<file path="config.mk">
export PLATFORM = ihp-sg13g2
export DESIGN_NAME = render_line
export DESIGN_NICKNAME = d
export VERILOG_FILES = /design/src/rtl/render_line_pkg.sv /design/src/rtl/render_line_sprite_row_mux.sv /design/src/rtl/render_line.sv
export SDC_FILE = /design/constraint.sdc
export NUM_CORES = 1
export LEC_CHECK = 0
export BUFFER_PORTS_ARGS = -buffer_cell sg13g2_buf_2
export CELL_PAD_IN_SITES_DETAIL_PLACEMENT = 1
export CELL_PAD_IN_SITES_GLOBAL_PLACEMENT = 1
export CORE_ASPECT_RATIO = 1.2
export CORE_MARGIN = 18
export CORE_UTILIZATION = 37
export DETAILED_ROUTE_END_ITERATION = 16
export GPL_TIMING_DRIVEN = 0
export PLACE_DENSITY = 0.78
export SKIP_CTS_REPAIR_TIMING = 1
export SYNTH_ARGS = -nofsm -noshare
export SYNTH_HDL_FRONTEND = slang
export SYNTH_HIERARCHICAL = 1
export SYNTH_SLANG_ARGS = --single-unit
</file>
<file path="constraint.sdc">
create_clock -name clk -period 4.1 [get_ports clk]
set_clock_uncertainty 0.2 [all_clocks]
set_input_delay 0.205 -clock clk [delete_from_list [all_inputs] [get_ports clk]]
set_output_delay 0.205 -clock clk [all_outputs]
set_load 0.05 [all_outputs]
</file>
<file path="src/rtl/render_line_pkg.sv">
// render_line_pkg: shared OAM field layout, sprite geometry, line width default and FSM states
// Ports: none (package).
package render_line_pkg;
   localparam int SPR_SIZE       = 16;
   localparam int PIX_W          = 4;
   localparam int LINE_WIDTH_DEF = 640;
   localparam int OAM_REF_LSB    = 0;
   localparam int OAM_X_LSB      = 8;
   localparam int OAM_Y_LSB      = 18;
   localparam int OAM_PRI        = 28;
   localparam int OAM_XFLIP      = 29;
   localparam int OAM_YFLIP      = 30;
   localparam int OAM_EN         = 31;
   typedef enum logic [2:0] {IDLE, CLEAR, SCAN, OAM_RD, SPR_RD, DRAW, DONE} state_t;
endpackage

</file>
<file path="src/rtl/render_line_sprite_row_mux.sv">
// sprite_row_mux: picks one 4-bit pixel out of a 16-pixel sprite row, optionally mirrored
// Ports: row (16 packed pixels, pixel p at [4p+3:4p]), p (pixel counter), flip (x-flip), nib (selected pixel)
module sprite_row_mux
   import render_line_pkg::*;
(
   input  logic [SPR_SIZE*PIX_W-1:0] row,
   input  logic [3:0]                p,
   input  logic                      flip,
   output logic [PIX_W-1:0]          nib
);
   logic [3:0] sel;
   always_comb begin
      sel = flip ? 4'(SPR_SIZE - 1) - p : p;
      nib = row[sel*PIX_W +: PIX_W];
   end
endmodule

</file>
<file path="src/rtl/render_line.sv">
// render_line: renders up to maxObjectPerLine sprites of one scanline into a line buffer
// Ports: clk/reset (async, active high); BufferArray slots {OAM index, valid}; line_prepeared starts a
//        line on its rising edge; sy current line; oam_addr/oam_data OAM read port; sprite_addr/sprite_data
//        sprite row read port; lb_we/lb_addr/lb_data registered line-buffer write; render_done line finished
module render_line
   import render_line_pkg::*;
#(
   parameter int maxObjectPerLine = 32,
   parameter int LineWidth        = LINE_WIDTH_DEF
)(
   input  logic                          clk,
   input  logic                          reset,
   input  logic [9*maxObjectPerLine-1:0] BufferArray,
   input  logic                          line_prepeared,
   input  logic [9:0]                    sy,
   output logic [7:0]                    oam_addr,
   input  logic [31:0]                   oam_data,
   output logic [11:0]                   sprite_addr,
   input  logic [63:0]                   sprite_data,
   output logic                          lb_we,
   output logic [9:0]                    lb_addr,
   output logic [4:0]                    lb_data,
   output logic                          render_done
);
   localparam int IW = $clog2(maxObjectPerLine);
   localparam logic [IW-1:0] TOP_IDX = IW'(maxObjectPerLine - 1);
   state_t state, state_n;
   logic lp_q, rise, abort;
   logic [9:0] clr_cnt;
   logic [IW-1:0] idx;
   logic [3:0] pix;
   logic [8:0] slot;
   logic [9:0] x_q, dy;
   logic pri_q, xf_q, show_q;
   logic [63:0] row_q;
   logic [3:0] row, nib;
   logic [10:0] px;
   logic we_n;
   logic [9:0] addr_n;
   logic [4:0] data_n;
   sprite_row_mux u_mux (.row(row_q), .p(pix), .flip(xf_q), .nib(nib));
   always_comb begin
      slot   = BufferArray[idx*9 +: 9];
      rise   = line_prepeared && !lp_q;
      abort  = !line_prepeared && state != IDLE && state != DONE;
      dy     = sy - oam_data[OAM_Y_LSB +: 10];
      row    = oam_data[OAM_YFLIP] ? ~dy[3:0] : dy[3:0];
      px     = {1'b0, x_q} + {7'd0, pix};
      state_n = state;
      we_n    = 1'b0;
      addr_n  = lb_addr;
      data_n  = lb_data;
      case (state)
         IDLE, DONE: state_n = rise ? CLEAR : state;
         CLEAR: begin
            we_n    = 1'b1;
            addr_n  = clr_cnt;
            data_n  = '0;
            state_n = (clr_cnt == 10'(LineWidth - 1)) ? SCAN : CLEAR;
         end
         SCAN:   state_n = slot[0] ? OAM_RD : (idx == '0) ? DONE : SCAN;
         OAM_RD: state_n = SPR_RD;
         SPR_RD: state_n = DRAW;
         DRAW: begin
            // Transparent pixels and anything past the right edge are skipped, never wrapped.
            we_n    = show_q && nib != '0 && px < 11'(LineWidth);
            addr_n  = px[9:0];
            data_n  = {pri_q, nib};
            state_n = (pix == 4'hF) ? ((idx == '0) ? DONE : SCAN) : DRAW;
         end
         default: state_n = IDLE;
      endcase
      if (abort) begin
         state_n = IDLE;
         we_n    = 1'b0;
      end
   end
   always_ff @(posedge clk or posedge reset)
      if (reset) state <= IDLE;
      else       state <= state_n;
   always_ff @(posedge clk or posedge reset)
      if (reset) begin
         // lp_q starts high so a line_prepeared already high at release is not taken as a new line.
         lp_q        <= 1'b1;
         clr_cnt     <= '0;
         idx         <= '0;
         pix         <= '0;
         x_q         <= '0;
         pri_q       <= 1'b0;
         xf_q        <= 1'b0;
         show_q      <= 1'b0;
         row_q       <= '0;
         oam_addr    <= '0;
         sprite_addr <= '0;
         lb_we       <= 1'b0;
         lb_addr     <= '0;
         lb_data     <= '0;
         render_done <= 1'b0;
      end else begin
         lp_q        <= line_prepeared;
         lb_we       <= we_n;
         lb_addr     <= addr_n;
         lb_data     <= data_n;
         // Raised one cycle into DONE so the final pixel write has already left.
         render_done <= state == DONE && state_n == DONE;
         clr_cnt     <= (state == CLEAR) ? clr_cnt + 10'd1 : '0;
         pix         <= (state == DRAW) ? pix + 4'd1 : '0;
         if (state == CLEAR)
            idx <= TOP_IDX;
         else if ((state == SCAN && !slot[0]) || (state == DRAW && pix == 4'hF))
            idx <= (idx == '0) ? idx : idx - 1'b1;
         if (state == SCAN && slot[0])
            oam_addr <= slot[8:1];
         if (state == OAM_RD) begin
            x_q         <= oam_data[OAM_X_LSB +: 10];
            pri_q       <= oam_data[OAM_PRI];
            xf_q        <= oam_data[OAM_XFLIP];
            show_q      <= oam_data[OAM_EN] && dy[9:4] == '0;
            sprite_addr <= {oam_data[OAM_REF_LSB +: 8], row};
         end
         if (state == SPR_RD)
            row_q <= sprite_data;
      end
endmodule

</file>
<file path="ihp-sg13g2_excerpts/config.mk">
# Some lines of ihp-sg13g2/config.mk
# The design's config.mk overrides what is set with ?=.
export DONT_USE_CELLS += \
sg13g2_lgcp_1 \
sg13g2_sighold \
sg13g2_slgcp_1 \
sg13g2_dfrbp_2
export IO_PLACER_V ?= Metal2
export IO_PLACER_H ?= Metal3
export CORE_MARGIN ?= 17.5
export PLACE_DENSITY ?= 0.65
export MIN_ROUTING_LAYER    ?= Metal2
export MAX_ROUTING_LAYER    ?= Metal5
</file>
<file path="ihp-sg13g2_excerpts/tech.lef">
# Some lines of ihp-sg13g2/lef/sg13g2_tech.lef
LAYER Metal2
  TYPE ROUTING ;
  DIRECTION VERTICAL ;
  PITCH 0.48 ;
  WIDTH 0.20 ;
END Metal2
LAYER Metal3
  TYPE ROUTING ;
  DIRECTION HORIZONTAL ;
  PITCH 0.42 ;
  WIDTH 0.20 ;
END Metal3
LAYER Metal4
  TYPE ROUTING ;
  DIRECTION VERTICAL ;
  PITCH 0.48 ;
  WIDTH 0.20 ;
END Metal4
LAYER Metal5
  TYPE ROUTING ;
  DIRECTION HORIZONTAL ;
  PITCH 0.42 ;
  WIDTH 0.20 ;
END Metal5
# Some lines of ihp-sg13g2/lef/sg13g2_stdcell.lef
SITE CoreSite
  CLASS CORE ;
  SIZE 0.48 BY 3.78 ;
END CoreSite
</file>
<file path="ihp-sg13g2_excerpts/setRC.tcl">
# Some lines of ihp-sg13g2/setRC.tcl
# Resistance in kohm and capacitance in pF, per um of wire. Final timing uses extracted values instead.
set_layer_rc -layer Metal2 -resistance 2.53519E-03 -capacitance 1.69121E-04
set_layer_rc -layer Metal3 -resistance 1.54329E-03 -capacitance 1.82832E-04
set_layer_rc -layer Metal4 -resistance 6.31424E-04 -capacitance 1.66454E-04
set_layer_rc -layer Metal5 -resistance 6.84051E-04 -capacitance 8.57431E-05
set_wire_rc -signal -resistance 2.07259E-03 -capacitance 1.73072E-04
set_wire_rc -clock -resistance 2.48603E-03 -capacitance 1.44812E-04
</file>
<file path="ihp-sg13g2_excerpts/cells.lib">
/* Excerpt of the cell library that the flow read, with its values unchanged. Cells: for some kinds
   of gate, the type with the most instances after synthesis of the first run. Some cells of the
   worst setup path after layout of the first run are included. Delay tables are given for some arcs
   of that path, cut to the rows and columns near its slews and loads. Of an arc's conditions, only
   those that set its delay on the path are kept. Other cells, attributes and tables are omitted. */
/* ihp-sg13g2/lib/sg13g2_stdcell_typ_1p20V_25C.lib */
library (sg13g2_stdcell_typ_1p20V_25C) {
  delay_model : table_lookup;
  capacitive_load_unit (1,pf);
  leakage_power_unit : "1pW";
  time_unit : "1ns";
  voltage_unit : "1V";
  input_threshold_pct_fall : 50;
  input_threshold_pct_rise : 50;
  nom_temperature : 25;
  nom_voltage : 1.2;
  output_threshold_pct_fall : 50;
  output_threshold_pct_rise : 50;
  slew_lower_threshold_pct_fall : 20;
  slew_lower_threshold_pct_rise : 20;
  slew_upper_threshold_pct_fall : 80;
  slew_upper_threshold_pct_rise : 80;
  operating_conditions (sg13g2_stdcell_typ_1p20V_25C) {
    process : 1;
    temperature : 25;
    voltage : 1.2;
  }
  lu_table_template (TIMING_DELAY_7x7ds1) {
    variable_1 : input_net_transition;
    variable_2 : total_output_net_capacitance;
  }
  cell (sg13g2_a22oi_1) {
    area : 10.8486;
    pin (Y) {
      direction : "output";
      function : "!((A1*A2)+(B1*B2))";
      max_capacitance : 0.3;
      timing () {
        related_pin : "A2";
        timing_sense : negative_unate;
        timing_type : combinational;
        when : "(A1 * B1)";
        cell_rise (TIMING_DELAY_7x7ds1) {
          index_1 ("0.0186, 0.0966, 0.174");
          index_2 ("0.001, 0.0234, 0.039");
          values ( \
            "0.0613914, 0.19217, 0.281642", \
            "0.0914372, 0.225951, 0.315976", \
            "0.110246, 0.254308, 0.345001" \
          );
        }
      }
    }
    pin (A1) {
      direction : "input";
      capacitance : 0.00310361;
      rise_capacitance : 0.00308057;
      fall_capacitance : 0.00312665;
    }
    pin (A2) {
      direction : "input";
      capacitance : 0.00309569;
      rise_capacitance : 0.00314706;
      fall_capacitance : 0.00304433;
    }
    pin (B1) {
      direction : "input";
      capacitance : 0.00303787;
      rise_capacitance : 0.00317505;
      fall_capacitance : 0.0029007;
    }
    pin (B2) {
      direction : "input";
      capacitance : 0.00301539;
      rise_capacitance : 0.00307879;
      fall_capacitance : 0.002952;
    }
  }
  cell (sg13g2_and3_1) {
    area : 12.7008;
    pin (X) {
      direction : "output";
      function : "(A*B*C)";
      max_capacitance : 0.3;
      timing () {
        related_pin : "C";
        timing_sense : positive_unate;
        timing_type : combinational;
        cell_fall (TIMING_DELAY_7x7ds1) {
          index_1 ("0.0186, 0.0966, 0.174");
          index_2 ("0.001, 0.0234");
          values ( \
            "0.0691248, 0.127808", \
            "0.107598, 0.167", \
            "0.133672, 0.194448" \
          );
        }
      }
    }
    pin (A) {
      direction : "input";
      capacitance : 0.00253572;
      rise_capacitance : 0.0025286;
      fall_capacitance : 0.00254283;
    }
    pin (B) {
      direction : "input";
      capacitance : 0.00251441;
      rise_capacitance : 0.00255653;
      fall_capacitance : 0.00247229;
    }
    pin (C) {
      direction : "input";
      capacitance : 0.00252248;
      rise_capacitance : 0.00257661;
      fall_capacitance : 0.00246835;
    }
  }
  cell (sg13g2_buf_16) {
    area : 45.36;
    pin (X) {
      direction : "output";
      function : "A";
      max_capacitance : 4.8;
      timing () {
        related_pin : "A";
        timing_sense : positive_unate;
        timing_type : combinational;
        cell_rise (TIMING_DELAY_7x7ds1) {
          index_1 ("0.0966, 0.174, 0.3294, 0.6408");
          index_2 ("0.001, 0.3744, 0.624");
          values ( \
            "0.09361, 0.168776, 0.212744", \
            "0.118026, 0.195208, 0.238981", \
            "0.153532, 0.234971, 0.278392", \
            "0.20233, 0.294003, 0.336776" \
          );
        }
      }
    }
    pin (A) {
      direction : "input";
      capacitance : 0.0170499;
      rise_capacitance : 0.0173358;
      fall_capacitance : 0.016764;
    }
  }
  cell (sg13g2_dfrbpq_1) {
    area : 48.9888;
    cell_leakage_power : 510.516;
    pin (Q) {
      direction : "output";
      function : "IQ";
      max_capacitance : 0.3;
      timing () {
        related_pin : "CLK";
        timing_sense : non_unate;
        timing_type : rising_edge;
        cell_rise (TIMING_DELAY_7x7ds1) {
          index_1 ("0.0186, 0.0966");
          index_2 ("0.0234, 0.039, 0.0648");
          values ( \
            "0.221556, 0.264872, 0.336742", \
            "0.259702, 0.303134, 0.374646" \
          );
        }
      }
    }
    pin (CLK) {
      direction : "input";
      capacitance : 0.00276968;
      rise_capacitance : 0.00296935;
      fall_capacitance : 0.00253673;
    }
    pin (D) {
      direction : "input";
      capacitance : 0.00141962;
      rise_capacitance : 0.00140953;
      fall_capacitance : 0.00142972;
    }
    pin (RESET_B) {
      direction : "input";
      capacitance : 0.00508666;
      rise_capacitance : 0.00509659;
      fall_capacitance : 0.00507838;
    }
    ff (IQ,IQN) {
      clear : "RESET_B'";
      clocked_on : "CLK";
      next_state : "D";
    }
  }
  cell (sg13g2_mux2_1) {
    area : 18.144;
    cell_leakage_power : 246.339;
    pin (X) {
      direction : "output";
      function : "(!S*A0)+(S*A1)";
      max_capacitance : 0.3;
    }
    pin (A0) {
      direction : "input";
      capacitance : 0.00278055;
      rise_capacitance : 0.00282301;
      fall_capacitance : 0.00273808;
    }
    pin (A1) {
      direction : "input";
      capacitance : 0.00288461;
      rise_capacitance : 0.0029269;
      fall_capacitance : 0.00284232;
    }
    pin (S) {
      direction : "input";
      capacitance : 0.00505031;
      rise_capacitance : 0.00509659;
      fall_capacitance : 0.00500403;
    }
  }
  cell (sg13g2_mux4_1) {
    area : 38.1024;
    pin (X) {
      direction : "output";
      function : "(A0*(!S0*!S1))+(A1*(S0*!S1))+(A2*(!S0*S1))+(A3*(S0*S1))";
      max_capacitance : 0.3;
      timing () {
        related_pin : "S0";
        timing_sense : negative_unate;
        timing_type : combinational;
        when : "(A2 * !A3 * S1)";
        cell_fall (TIMING_DELAY_7x7ds1) {
          index_1 ("0.174, 0.3294, 0.6408");
          index_2 ("0.001, 0.0234, 0.039");
          values ( \
            "0.259685, 0.3404, 0.380296", \
            "0.296848, 0.377372, 0.417106", \
            "0.352369, 0.433161, 0.472763" \
          );
        }
      }
    }
    pin (A0) {
      direction : "input";
      capacitance : 0.0027824;
      rise_capacitance : 0.00282588;
      fall_capacitance : 0.00273892;
    }
    pin (A1) {
      direction : "input";
      capacitance : 0.00275974;
      rise_capacitance : 0.00280055;
      fall_capacitance : 0.00271894;
    }
    pin (A2) {
      direction : "input";
      capacitance : 0.00278105;
      rise_capacitance : 0.0028228;
      fall_capacitance : 0.0027393;
    }
    pin (A3) {
      direction : "input";
      capacitance : 0.00284281;
      rise_capacitance : 0.00288339;
      fall_capacitance : 0.00280222;
    }
    pin (S0) {
      direction : "input";
      capacitance : 0.00824878;
      rise_capacitance : 0.00983066;
      fall_capacitance : 0.0066669;
    }
    pin (S1) {
      direction : "input";
      capacitance : 0.00501805;
      rise_capacitance : 0.0050733;
      fall_capacitance : 0.0049628;
    }
  }
  cell (sg13g2_nand2_1) {
    area : 7.2576;
    cell_leakage_power : 81.2456;
    pin (Y) {
      direction : "output";
      function : "!(A*B)";
      max_capacitance : 0.3;
    }
    pin (A) {
      direction : "input";
      capacitance : 0.00288593;
      rise_capacitance : 0.00292764;
      fall_capacitance : 0.00284422;
    }
    pin (B) {
      direction : "input";
      capacitance : 0.00297812;
      rise_capacitance : 0.00309603;
      fall_capacitance : 0.0028602;
    }
  }
  cell (sg13g2_nand2b_1) {
    area : 9.072;
    pin (Y) {
      direction : "output";
      function : "!(!A_N*B)";
      max_capacitance : 0.3;
      timing () {
        related_pin : "A_N";
        timing_sense : positive_unate;
        timing_type : combinational;
        cell_rise (TIMING_DELAY_7x7ds1) {
          index_1 ("0.0966, 0.174, 0.3294");
          index_2 ("0.001, 0.0234");
          values ( \
            "0.0854411, 0.151485", \
            "0.106475, 0.173123", \
            "0.136113, 0.205001" \
          );
        }
      }
    }
    pin (A_N) {
      direction : "input";
      capacitance : 0.00224218;
      rise_capacitance : 0.0022721;
      fall_capacitance : 0.00221226;
    }
    pin (B) {
      direction : "input";
      capacitance : 0.00302537;
      rise_capacitance : 0.00314371;
      fall_capacitance : 0.00290704;
    }
  }
  cell (sg13g2_nor2_1) {
    area : 7.2576;
    cell_leakage_power : 82.9235;
    pin (Y) {
      direction : "output";
      function : "!(A+B)";
      max_capacitance : 0.3;
    }
    pin (A) {
      direction : "input";
      capacitance : 0.00304068;
      rise_capacitance : 0.00301218;
      fall_capacitance : 0.00306918;
    }
    pin (B) {
      direction : "input";
      capacitance : 0.00291906;
      rise_capacitance : 0.00299277;
      fall_capacitance : 0.00284534;
    }
  }
  cell (sg13g2_o21ai_1) {
    area : 9.072;
    cell_leakage_power : 126.64;
    pin (Y) {
      direction : "output";
      function : "!((A1+A2)*B1)";
      max_capacitance : 0.3;
      timing () {
        related_pin : "A1";
        timing_sense : negative_unate;
        timing_type : combinational;
        cell_fall (TIMING_DELAY_7x7ds1) {
          index_1 ("0.0186, 0.0966");
          index_2 ("0.001, 0.0234");
          values ( \
            "0.0463427, 0.141384", \
            "0.0732122, 0.176555" \
          );
        }
      }
    }
    pin (A1) {
      direction : "input";
      capacitance : 0.00337155;
      rise_capacitance : 0.00346418;
      fall_capacitance : 0.00327892;
    }
    pin (A2) {
      direction : "input";
      capacitance : 0.0033406;
      rise_capacitance : 0.00352754;
      fall_capacitance : 0.00315366;
    }
    pin (B1) {
      direction : "input";
      capacitance : 0.00320963;
      rise_capacitance : 0.00329962;
      fall_capacitance : 0.00311964;
    }
  }
}
</file>
# After elaboration in Yosys (flattened, before gate mapping)
# Index checks and enable logic that the tools add are counted.
[classes]
reduce_logical = 23
magnitude_cmp = 1
shift = 2
n_bitwise = 1
n_mul = 1
muxes = 18
add_sub_neg = 6
eq_ne = 11
[ops]
columns = ["cell", "count"]
rows = [
  ["288-bit by 10-bit indexed part select with 9-bit output", 1],
  ["64-bit by 7-bit indexed part select with 4-bit output", 1],
  ["10-bit case mux with 2 select lines", 1],
  ["3-bit case mux with 6 select lines", 1],
  ["3-bit two-way mux", 5],
  ["5-bit two-way mux", 3],
  ["3-bit == test, second input constant", 4],
  ["4-bit two-way mux", 3],
  ["10-bit by 4-bit adder with 11-bit output", 1],
  ["11-bit by 10-bit less-than comparator with 1-bit output, second input constant", 1],
  ["10-bit by 1-bit adder with 10-bit output, second input constant", 1],
  ["10-bit == test, second input constant", 1],
  ["1-bit logical AND", 10],
  ["10-bit two-way mux", 1],
  ["5-bit case mux with 2 select lines", 1],
  ["10-bit subtractor", 1],
  ["5-bit by 4-bit multiplier with 9-bit output, second input constant", 1],
  ["3-bit by 2-bit == test with 1-bit output, second input constant", 2],
  ["6-bit logical NOT", 1],
  ["5-bit logical NOT", 1],
  ["5-bit by 1-bit subtractor with 5-bit output, second input constant", 1],
  ["4-bit by 1-bit adder with 4-bit output, second input constant", 1],
  ["4-bit == test, second input constant", 1],
  ["4-bit inverter", 1],
  ["15 further kinds", 18],
]
[totals]
inputBits = 397
register_bits = 137
elab_cells = 79

# Depth between registers and ports, before layout
# Gate-level depths: netlist of the first run.
[logic_depth]
depth_word = 8
mapped_depth = 11
mapped_depth_nobuf = 8

# Cells and area by module
# Netlist of the first run, hierarchy kept.
[by_module_without_submodules]
columns = ["mod", "instances", "cells_each", "area_each_um2"]
rows = [
  ["render_line", 1, 688, 15326.2],
  ["sprite_row_mux", 1, 119, 2353.1],
]

# Least setup slack after synthesis of the first run
# Ideal clock, no wire load.
[synth_path]
path_type = "reg-to-reg"
from = "register idx[0]"
to = "register idx[2]"
n_path_buf = 2
required_time_ns = 3.776
path_stages_with_launch = 11
t_arrival_ns = 1.377
path_slack_ns = 2.400
cell_sequence = "dfrbpq_1 -> buf_8 -> buf_16 -> mux4_1 -> mux4_1 -> and2_1 -> a21oi_2 -> a21oi_2 -> nor3_2 -> mux2_1 -> nand2b_1"
[synth_between]
elab_chain_len = 7
[synth_rtl]
columns = ["element", "line_no", "source"]
rows = [
  ["from (decl)", "render_line.sv:30", "logic [IW-1:0] idx;"],
  ["from (signal assigned)", "render_line.sv:111", "idx <= (idx == '0) ? idx : idx - 1'b1;"],
  ["5-bit by 4-bit multiplier with 9-bit output", "render_line.sv:43", "slot = BufferArray[idx*9 +: 9];"],
  ["288-bit by 10-bit indexed part select with 9-bit output", "render_line.sv:43", ""],
  ["1-bit logical NOT", "render_line.sv:110", "else if ((state == SCAN && !slot[0]) || (state == DRAW && pix == 4'hF))"],
  ["1-bit logical AND", "render_line.sv:110", ""],
  ["1-bit logical OR", "render_line.sv:110", ""],
  ["2-bit nonzero test (no line)", "--", ""],
  ["2-bit AND reduction (no line)", "--", ""],
]
# Several ways; a longest one is shown, not always the timed one. The select of a mux whose other input is x is not followed.
# A chain may end at the register's enable or synchronous reset.

# Final worst setup path of the first run
[layout_path]
from = "register pix[0]"
to = "register lb_we"
[layout_between]
elab_chain_len = 8
[layout_rtl]
columns = ["element", "line_no", "source"]
rows = [
  ["from (decl)", "render_line.sv:31", "logic [3:0] pix;"],
  ["from (signal assigned)", "render_line.sv:107", "pix <= (state == DRAW) ? pix + 4'd1 : '0;"],
  ["4-bit subtractor", "render_line_sprite_row_mux.sv:13", "sel = flip ? 4'(SPR_SIZE - 1) - p : p;"],
  ["4-bit two-way mux (*)", "render_line_sprite_row_mux.sv:13", ""],
  ["64-bit by 7-bit indexed part select with 4-bit output (*)", "render_line_sprite_row_mux.sv:14", "nib = row[sel*PIX_W +: PIX_W];"],
  ["named net nib[1]", "render_line.sv:36", "logic [3:0] row, nib;"],
  ["4-bit nonzero test (*)", "render_line.sv:66", "we_n = show_q && nib != '0 && px < 11'(LineWidth);"],
  ["1-bit logical AND (*) (2 in a row)", "render_line.sv:66", ""],
  ["1-bit case mux with 2 select lines (*)", "render_line.sv:53", "case (state)"],
  ["1-bit two-way mux (*)", "render_line.sv:73", "if (abort) begin"],
  ["named net we_n", "render_line.sv:38", "logic we_n;"],
  ["to (signal assigned)", "render_line.sv:101", "lb_we <= we_n;"],
  ["to (decl)", "render_line.sv:20", "output logic lb_we,"],
]
# The timed path passes the listed nets; every way through them passes the cells marked *.

# The excerpt's cells in the synthesized netlist of the first run
[synth_cells_by_type]
columns = ["cell", "count", "area_um2"]
rows = [
  ["dfrbpq_1", 137, 6711.5],
  ["mux2_1", 128, 2322.4],
  ["mux4_1", 109, 4153.2],
  ["o21ai_1", 45, 408.2],
  ["nand2_1", 42, 304.8],
  ["nor2_1", 39, 283.0],
  ["nand2b_1", 24, 217.7],
  ["buf_16", 9, 408.2],
  ["a22oi_1", 5, 54.2],
  ["and3_1", 4, 50.8],
  ["other types (27)", 265, 2765.1],
  ["all cells", 807, 17679.3],
]

# Worst setup path after layout of the first run, arc by arc
# With extracted wires. A load is pins plus wire; the timer also models wire resistance, so a delay can differ from the table's value at that load.
[layout_path_start]
path_type = "reg-to-reg"
launch_clk_at_ns = 0.3656
[layout_path_arcs]
columns = ["cell", "pins", "edge_in_out", "input_wire_delay_ns", "input_transition_ns", "fanout", "load_cap_pF", "arc_delay_ns"]
rows = [
  ["dfrbpq_1", "CLK->Q", "rise->rise", 0.0000, 0.0242, 2, 0.0278, 0.2365],
  ["buf_16", "A->X", "rise->rise", 0.0002, 0.1186, 2, 0.0303, 0.1063],
  ["buf_1", "A->X", "rise->rise", 0.0007, 0.0260, 8, 0.1034, 0.3400],
  ["buf_16", "A->X", "rise->rise", 0.0026, 0.4226, 3, 0.0383, 0.1765],
  ["buf_1", "A->X", "rise->rise", 0.0004, 0.0413, 8, 0.1034, 0.3457],
  ["mux4_1", "S0->X", "rise->fall", 0.0048, 0.4231, 1, 0.0044, 0.3258],
  ["a22oi_1", "A2->Y", "fall->rise", 0.0000, 0.0502, 1, 0.0276, 0.2296],
  ["o21ai_1", "B1->Y", "rise->fall", 0.0012, 0.2590, 2, 0.0127, 0.1517],
  ["nor4_1", "C->Y", "fall->rise", 0.0002, 0.1238, 1, 0.0082, 0.2151],
  ["nand2b_1", "A_N->Y", "rise->rise", 0.0001, 0.1974, 1, 0.0055, 0.1244],
  ["o21ai_1", "A1->Y", "rise->fall", 0.0001, 0.0432, 1, 0.0037, 0.0665],
  ["and3_1", "C->X", "fall->fall", 0.0000, 0.0433, 1, 0.0024, 0.0851],
]
[layout_path_end]
t_arrival_ns = 2.7792
required_time_ns = 4.1543
path_slack_ns = 1.3751

==> flow_metrics.py, run 1 <==
metrics = {
    "finish": {
        "final_area_um2": 25200,
        "final_core_util_pct": 53.1,
        "drive_gt1_share_pct": 35.5,
        "area_delta_synth_final_pct": 42.4,
        "nets": 1853,
        "diodes": 0,
    },
    "yosys": {
        "synth_most_common_cell": "dfrbpq_1",
        "synth_area_leaders": "dfrbpq_1 (38%), mux4_1 (23%), mux2_1 (13%), buf_16 (2.3%), o21ai_1 (2.3%)",
        "synth_top_area_share_pct": 38.0,
        "syn_nets": 1204,
        "yosysWarnings": 4,
        "ys.flop_type": "dfrbpq_1",
        "synth_common_cells": "dfrbpq_1 (137), mux2_1 (128), mux4_1 (109)",
        "ys_ff_latch": 137,
        "yosys.area.top_type": "dfrbpq_1",
        "synth_cell_types": 37,
        "synth_area_per_cell_um2": 21.9,
        "postSynthCellCount": 807,
        "synth_area_um2": 17700,
        "ys_seq_area_share_pct": 38.0,
    },
    "sta": {
        "relSlewSlack_pct": 82.7,
        "fin_crit_sh_pct": 66.5,
        "setup_viol": 0,
        "drv_fanout": 1,
        "slew_viol_final": 0,
        "worst_pin_slew_ps": 433,
        "period_needed_ps": 2720,
        "setup_tns_ps": 0,
        "worst_slack_ps": 1380,
        "holdWs_ps": 17.0,
        "finalHoldViolCount": 0,
        "rsz0062_at_grt": "no",
        "max_freq_mhz": 367,
    },
    "die": {
        "core_um2": 47400,
        "io_pins": 434,
        "nWellTaps": 0,
        "start_util_pct": 37.3,
        "rows": 63,
        "die_y_um": 275,
        "die_area_um2": 64900,
        "die_w_um": 236,
    },
    "cts": {
        "cts.path.max_buffers": 3,
        "cts_tree": "built",
        "path_clk_slew_ps": 30,
        "cts_root_buffer": "buf_8",
        "clkLatencyLatePin_ps": 380,
        "h-tree-depth": 5,
        "cts_sinks": 137,
        "cts_buffers": 49,
    },
    "route": {
        "drc": 0,
        "routed_wl_um": 63500,
        "viasPerCell": 6.49,
        "drt-metal2-wl_um": 33700,
        "vias": 9495,
        "routedWlPerCell_um": 43.4,
        "dr.pass1.iters": 5,
        "dr.first_iter.drc_count": 589,
        "wl_metal3_um": 26900,
        "metal4_length_um": 2890,
        "drtAntennaViolNets": 0,
    },
    "worst_setup_path": {
        "worstPathRequired_ps": 4150,
        "cpPeakStageDelay_ps": 350,
        "rrSetupSlack_ps": 1380,
        "path_class": "reg -> reg",
        "worstSetupEndpointType": "flop",
        "cp_max_fo": 8,
        "slowest_stage": "buf_1",
        "crit_chain": "buf_16 > buf_1 > buf_16 > buf_1 > mux4_1 > a22oi_1 > o21ai_1 > nor4_1 > nand2b_1 > o21ai_1 > and3_1",
        "arrival_ps": 2780,
        "start_kind": "flop",
    },
    "global_route": {
        "track_usage_pct": 11.6,
        "grt_pass1_wl_um": 82700,
        "grt_antenna_before_repair": 0,
        "grt-ovfl-total": 0,
        "grt_pass1_vias": 9718,
        "grt_max_degree": 17,
    },
    "power_and_ir_drop": {
        "leakage_uw": 1.47,
        "p_per_area_nw_per_um2": 171,
        "peakVddDrop_uv": 2390,
    },
    "job": {
        "drv_cap": 0,
    },
    "placed_design": {
        "placed_area_um2": 22100,
        "pre_cts_slack_ps": 1430,
        "numPortBuffers": 430,
        "dp_hpwl_um": 49600,
        "place_congestion": 0.683,
    },
    "status": {
        "status": "complete, but fails checks",
        "violations": "max-fanout violations",
    },
    "min_path": {
        "min_path_type": "in -> reg",
    },
}
path summary, 6_finish.rpt:
| kind | start | endpoint | cells past startpoint |
|---|---|---|---|
| min in group asynchronous | reset | sprite_addr[8] | 3 |
| max in group asynchronous | reset | sprite_addr[5] | 7 |
| hold / removal | sy[2] | sprite_addr[2] | 5 |
| hold reg to reg | oam_addr[3] | oam_addr[3] | 2 |
| setup reg to reg | pix[0] | lb_we | 11 |
| setup / recovery | pix[0] | lb_we | 11 |
stage by stage:
stage / instances / power, uW
after global routing: 1463 / 4410
after CTS: 1372 / 4210
after global placement: 1237 / 2520
after detailed placement: 1314 / 2540
after floorplan: 807 / 2290
final: 1463 / 4300
power by group:
group          internal [uW]  switching (uW)  total, uW
sequential              1920            46.9       1970
clock                   1160             535       1700
combinational            332             302        634
total                   3410             884       4300
placed cells by master (no fill, tap or decap), types with 12 or more instances in the layout:
cell / netlist / final
a21oi_1: 26 / 26
buf_1: 38 / 115
buf_16: 9 / 25
buf_2: 12 / 442
buf_8: 6 / 39
dfrbpq_1: 137 / 137
dlygate4sd3_1: 0 / 91
inv_1: 23 / 32
mux2_1: 128 / 128
mux4_1: 109 / 109
nand2_1: 42 / 42
nand2b_1: 24 / 24
nand3_1: 23 / 23
nand4_1: 12 / 12
nor2_1: 39 / 39
nor2b_1: 17 / 17
nor3_1: 12 / 12
o21ai_1: 45 / 45
xnor2_1: 27 / 27
critical path: cells and delay by family, from the launching register on:
kind | cells | cell delay [ps]
buffers and inverters | 4 | 980
AOI/OAI and AO/OA | 3 | 450
and+or+nand+nor | 3 | 430
muxes | 1 | 330
DFF | 1 | 240
cells by family (layout without fill, tap and decap cells):
family,Yosys count,in the layout,share of synthesized area [%]
multiplexers,240,240,37.0
AND/OR/NAND/NOR,213,213,10.8
flip-flops,137,137,38.0
AO/OA/AOI/OAI,90,90,5.05
buffers and inverters,90,746,6.16
XOR/XNOR,37,37,3.04
sequential cells by signal (all words and copies together) (netlist names), 4 cells and up:
register	flops
clr_cnt	10
pix	4
oam_addr	8
lb_data	5
sprite_addr	12
idx	5
x_q	10
row_q	64
lb_addr	10
layout make-up:
cell class              instances  area, um2
fillers                      3007      22300
multi-input cells             580       9880
flip-flops and latches        137       6710
repair buffers                598       5950
clock buffers                  49       1500
plain buffers                  67        963
inverters                      23        125
clock inverters                 9       49.0
per-layer routing:
metal,vias to the layer above,GRT usage (%),part of all wire (%)
Metal5,-,0,0.074
Metal4,4,0.626,4.6
Metal3,286,18.3,42
Metal2,4626,28.4,53
Metal1,4579,-,-
No activity file was read; power rests on OpenSTA's default activity.
==> inputs of run 2 (changes only) <==
--- a/config.mk
+++ b/config.mk
@@ -5,6 +5,7 @@
 export SDC_FILE = /design/constraint.sdc
 export NUM_CORES = 1
 export LEC_CHECK = 0
+export ABC_AREA = 1
 export BUFFER_PORTS_ARGS = -buffer_cell sg13g2_buf_2
 export CELL_PAD_IN_SITES_DETAIL_PLACEMENT = 1
 export CELL_PAD_IN_SITES_GLOBAL_PLACEMENT = 1
@@ -13,7 +14,7 @@
 export CORE_UTILIZATION = 37
 export DETAILED_ROUTE_END_ITERATION = 16
 export GPL_TIMING_DRIVEN = 0
-export PLACE_DENSITY = 0.78
+export PLACE_DENSITY = 0.84
 export SKIP_CTS_REPAIR_TIMING = 1
 export SYNTH_ARGS = -nofsm -noshare
 export SYNTH_HDL_FRONTEND = slang
==> constraint.sdc (replaced) <==
create_clock -name clk -period 2.6 [get_ports clk]
set_clock_uncertainty 0.2 [all_clocks]
set_input_delay 0.13 -clock clk [delete_from_list [all_inputs] [get_ports clk]]
set_output_delay 0.13 -clock clk [all_outputs]
set_load 0.05 [all_outputs]
==> flow_metrics.py, run 2 <==
metrics = {
    "die": {
        "nWellTaps": 0,
        "die_y_um": 270,
        "die_w_um": 231,
        "io_pins": 434,
        "start_util_pct": 37.6,
        "core_um2": 44800,
        "die_area_um2": 62200,
        "rows": 61,
    },
    "power_and_ir_drop": {
        "p_sw_share_pct": 20.6,
        "seqPwrFrac_pct": 45.5,
        "leakage_uw": 1.24,
        "combPwrFrac_pct": 12.5,
        "p_sw_uw": 1330,
        "clock_power_share_pct": 41.9,
        "peakVddDrop_uv": 4420,
        "p_per_area_nw_per_um2": 262,
        "p_int_uw": 5130,
    },
    "worst_setup_path": {
        "worstSetupEndpointType": "flop",
        "cp-startpoint": "xf_q",
        "arrival_ps": 2590,
        "r2r-start": "xf_q",
        "worstPathRequired_ps": 2650,
        "start_kind": "flop",
        "path_class": "reg -> reg",
        "cp_max_fo": 8,
    },
    "finish": {
        "final_cells": 1900,
        "final_cell_mix": "buf_2 (454), nand3_1 (224), buf_1 (157), dfrbpq_1 (137), nand2_1 (118)",
        "largest_register": "row_q",
        "nets": 2290,
        "layout_commonest_cell": "buf_2",
        "nFillCells": 3208,
        "final_area_um2": 24700,
        "area_delta_synth_final_pct": 46.5,
        "drive_gt1_share_pct": 28.3,
        "diodes": 0,
        "largest_registers": "row_q x64, sprite_addr x12",
        "multi_input_area_um2": 8810,
        "largest_reg_flops": 64,
        "regArea_um2": 6710,
    },
    "global_route": {
        "track_usage_pct": 13.8,
        "grt_pass1_wl_um": 95800,
        "grt-ovfl-total": 0,
        "grt_pass1_vias": 11600,
        "grt_antenna_before_repair": 0,
        "grt_max_degree": 17,
    },
    "yosys": {
        "synth_common_cells": "nand3_1 (224), dfrbpq_1 (137), nand2_1 (118)",
        "synth_area_per_cell_um2": 13.9,
        "ys_seq_area_share_pct": 39.9,
        "syn_nets": 1606,
        "yosys.area.top_type": "dfrbpq_1",
        "synth_top_area_share_pct": 39.9,
        "yosysWarnings": 4,
        "postSynthCellCount": 1209,
        "ys_ff_latch": 137,
        "synth_most_common_cell": "nand3_1",
        "synth_area_um2": 16800,
        "synth_cell_types": 30,
        "ys.flop_type": "dfrbpq_1",
        "synth_area_leaders": "dfrbpq_1 (40%), nand3_1 (12%), mux2_1 (8.5%), nand2b_1 (6.2%), a21oi_1 (5.2%)",
    },
    "route": {
        "metal4_length_um": 7710,
        "drtAntennaViolNets": 0,
        "wl_metal3_um": 31400,
        "drt-metal2-wl_um": 37500,
        "dr.pass1.iters": 5,
        "drc": 0,
        "dr.first_iter.drc_count": 1153,
        "routedWlPerCell_um": 40.4,
        "viasPerCell": 6.61,
        "routed.top_layer": "Metal5",
        "routed_wl_um": 76700,
        "vias": 12600,
    },
    "status": {
        "status": "complete, but fails checks",
        "violations": "max-fanout violations",
    },
    "job": {
        "drv_cap": 0,
    },
    "placed_design": {
        "dp_hpwl_um": 55300,
        "placed_area_um2": 21500,
        "numPortBuffers": 433,
        "place_inst": 1745,
        "pre_cts_slack_ps": -49.9,
        "place_congestion": 0.627,
    },
    "sta": {
        "period_needed_ps": 2540,
        "max_freq_mhz": 394,
        "relSlewSlack_pct": 75.5,
        "setup_viol": 0,
        "worst_slack_ps": 61.3,
        "drv_fanout": 1,
        "worst_pin_slew_ps": 615,
        "slew_viol_final": 0,
        "finalHoldViolCount": 0,
        "setup_tns_ps": 0,
        "holdWs_ps": 2.18,
        "fin_crit_sh_pct": 97.6,
    },
    "min_path": {
        "min_path_type": "in -> reg",
        "min_from": "BufferArray[84]",
    },
    "cts": {
        "cts_tree": "built",
        "cts_root_buffer": "buf_8",
        "clkLatencyLatePin_ps": 380,
        "cts.path.max_buffers": 3,
        "cts_buffers": 49,
        "h-tree-depth": 5,
        "cts_sinks": 137,
        "path_clk_slew_ps": 30,
    },
}
## run 2: power groups by stage
| stage | clock, uW | combinational (uW) | sequential [uW] |
|---|---|---|---|
| 6_report | 2710 | 810 | 2940 |
| 5_1_grt | 2820 | 865 | 2950 |
| 4_1_cts | 2650 | 680 | 2940 |
| 3_5_place_dp | 0 | 671 | 2950 |
| 3_3_place_gp | 0 | 618 | 2960 |
| 2_1_floorplan | 0 | 282 | 2990 |
## run 2: cell type report
| class | count | area share [%] |
|---|---|---|
| inverter | 109 | 2.49 |
| clock inverter | 9 | 0.199 |
| timing repair buffer | 633 | 25.4 |
| multi-input combinational | 881 | 35.7 |
| buffer | 82 | 2.88 |
| clock buffer | 49 | 6.10 |
| sequential | 137 | 27.2 |
## run 2: worst max-delay path: stages, from the launching register on
cell and delay (ps):
dfrbpq_1 280, xor2_1 550, inv_4 160, buf_8 120
buf_1 170, nand3_1 100, nand3_1 160, nand3_1 70
nand2_1 90, nor4_1 250, nor3_1 130, nand2_2 60
a21oi_2 50
## run 2: through the flow
| step | power (uW) | utilization [%] |
|---|---|---|
| after CTS | 6270 | 51.5 |
| after global routing | 6630 | 55.0 |
| after detailed placement | 3630 | 48.0 |
| after floorplan | 3270 | - |
| final | 6460 | 55.0 |
| after global placement | 3580 | 46.3 |
## run 2: final timing paths
| kind | slack (ps) | depth (start not counted) | endpoint |
|---|---|---|---|
| setup / recovery | 60 | 12 | lb_we |
| hold / removal | 2 | 7 | oam_addr[2] |
| setup reg to reg | 60 | 12 | lb_we |
| hold reg to reg | 90 | 2 | lb_data[4] |
| max in group asynchronous | 1340 | 6 | row_q[38] |
| min in group asynchronous | 20 | 3 | oam_addr[1] |
## run 2: logic make-up after synthesis
kind of cell | after synthesis | share of synthesized area [%]
xor+xnor | 28 | 2.41
flops | 137 | 39.9
mux | 79 | 8.51
compound gates | 212 | 12.1
simple gates | 562 | 29.3
buf+inv | 191 | 7.84
## run 2: metal layers
layer	global-route usage [%]	up-vias
Metal1	-	5616
Metal2	35.8	6194
Metal3	20.6	739
Metal4	0.899	9
Metal5	0	-
==> inputs of run 3 (changes only) <==
--- a/config.mk
+++ b/config.mk
@@ -14,7 +14,7 @@
 export CORE_UTILIZATION = 37
 export DETAILED_ROUTE_END_ITERATION = 16
 export GPL_TIMING_DRIVEN = 0
-export PLACE_DENSITY = 0.84
+export PLACE_DENSITY = 0.79
 export SKIP_CTS_REPAIR_TIMING = 1
 export SYNTH_ARGS = -nofsm -noshare
 export SYNTH_HDL_FRONTEND = slang
==> flow_metrics.py, run 3 (synthesis results as in run 2) <==
metrics = {
    "worst_setup_path": {
        "path_class": "reg -> reg",
        "arrival_ps": 2560,
        "reg2reg_to": "lb_we",
        "cp_max_fo": 8,
        "start_kind": "flop",
        "r2r-start": "xf_q",
        "rrSetupSlack_ps": 80,
        "worstSetupEndpointType": "flop",
        "worstPathRequired_ps": 2640,
        "worst-r2r-cell-count": 12,
    },
    "finish": {
        "layout_commonest_cell": "buf_2",
        "nets": 2295,
        "final_core_util_pct": 55.2,
        "final_cell_mix": "buf_2 (455), nand3_1 (224), buf_1 (157), dfrbpq_1 (137), nand2_1 (118)",
        "final_cells": 1905,
        "diodes": 0,
        "area_delta_synth_final_pct": 46.9,
        "drive_gt1_share_pct": 28.3,
        "largest_reg_flops": 64,
        "largest_register": "row_q",
        "final_area_um2": 24700,
        "largest_registers": "row_q x64, sprite_addr x12",
    },
    "global_route": {
        "grt-ovfl-total": 0,
        "grt_pass1_wl_um": 94000,
        "grt_pass1_vias": 11700,
        "track_usage_pct": 13.5,
        "grt_antenna_before_repair": 0,
        "grt_max_degree": 17,
    },
    "sta": {
        "finalHoldViolCount": 0,
        "setup_viol": 0,
        "fin_crit_sh_pct": 97.0,
        "worst_pin_slew_ps": 546,
        "max_freq_mhz": 397,
        "setup_tns_ps": 0,
        "relSlewSlack_pct": 78.2,
        "period_needed_ps": 2520,
        "drv_fanout": 1,
        "slew_viol_final": 0,
    },
    "power_and_ir_drop": {
        "p_int_uw": 5130,
        "combPwrFrac_pct": 12.5,
        "leakage_uw": 1.24,
        "p_per_area_nw_per_um2": 261,
        "p_sw_share_pct": 20.4,
        "clock_power_share_pct": 41.9,
        "peakVddDrop_uv": 2810,
        "seqPwrFrac_pct": 45.6,
        "p_sw_uw": 1310,
    },
    "die": {
        "die_area_um2": 62200,
        "core_um2": 44800,
        "nWellTaps": 0,
        "rows": 61,
        "die_y_um": 270,
        "io_pins": 434,
        "die_w_um": 231,
        "start_util_pct": 37.6,
    },
    "min_path": {
        "min_path_type": "in -> reg",
        "worst_hold_path.endpoint": "oam_addr[7]",
        "hold-path-cell-count": 7,
        "min_from": "BufferArray[242]",
    },
    "route": {
        "routedWlPerCell_um": 38.9,
        "drc": 0,
        "dr.first_iter.drc_count": 1073,
        "routed_wl_um": 74100,
        "dr.pass1.iters": 4,
        "viasPerCell": 6.48,
        "drtAntennaViolNets": 0,
        "vias": 12300,
    },
    "cts": {
        "cts_tree": "built",
        "cts.path.max_buffers": 3,
        "clkLatencyLatePin_ps": 370,
        "cts_buffers": 49,
        "cts_root_buffer": "buf_8",
        "h-tree-depth": 5,
        "path_clk_slew_ps": 30,
        "cts_sinks": 137,
    },
    "placed_design": {
        "placed_area_um2": 21500,
        "numPortBuffers": 433,
        "dp_hpwl_um": 54800,
        "place_inst": 1747,
        "place_congestion": 0.636,
    },
    "job": {
        "drv_cap": 0,
    },
    "status": {
        "violations": "max-fanout violations",
        "status": "complete, but fails checks",
    },
}
run 3: cell types whose count changed in the layout (fill, tap and decap cells not counted), sizes merged:
cell,previous run,this run
dlygate4sd3,96,100
buf,668,669
run 3: worst max-delay path by stage:
stage | start | endpoint | slack [ps] | cells past startpoint
after CTS | idx[0] | oam_addr[7] | -50 | 14
after global routing | xf_q | lb_we | -50 | 12
after global placement | reset | row_q[36] | 350 | 2
after floorplan | reset | clr_cnt[0] | 870 | 1
final | xf_q | lb_we | 80 | 12
after detailed placement | idx[0] | oam_addr[7] | -30 | 14
run 3: final cells by class:
cell class	count	area, um2
fillers	3180	20100
multi-input cells	881	8810
flip-flops and latches	137	6710
repair buffers	638	6340
clock buffers	49	1500
plain buffers	82	708
inverters	109	615
clock inverters	9	49.0
run 3: critical path: stages, from the launching register on:
cell and delay, ps:
dfrbpq_1 270, xor2_1 490, inv_4 150, buf_8 110, buf_1 160, nand3_1 90
nand3_1 160, nand3_1 80, nand2_1 100, nor4_1 330, nor3_1 130, nand2_2 60
a21oi_2 50
run 3: power groups by stage:
| stage | logic [uW] | clock network [uW] | registers, uW |
|---|---|---|---|
| 6_report | 806 | 2700 | 2940 |
| 5_1_grt | 864 | 2810 | 2950 |
| 4_1_cts | 674 | 2640 | 2940 |
| 2_1_floorplan | 282 | 0 | 2990 |
| 3_3_place_gp | 621 | 0 | 2960 |
| 3_5_place_dp | 670 | 0 | 2960 |
run 3: metal layers:
metal / track usage (%) / routed length [um] / vias up
Metal1: - / - / 5615
Metal2: 34.3 / 37500 / 6165
Metal3: 20.8 / 31200 / 555
Metal4: 0.464 / 5280 / 6
Metal5: 0 / 27 / -
run 3: metrics by stage:
step	hold WS, ps	power [uW]	setup slack, ps
2_1_floorplan	-11.8	3270	866
4_1_cts	-315	6260	-49.3
3_3_place_gp	67.3	3580	353
6_report	8.77	6450	78.6
3_5_place_dp	70.5	3630	-33.9
5_1_grt	9.24	6620	-54.9
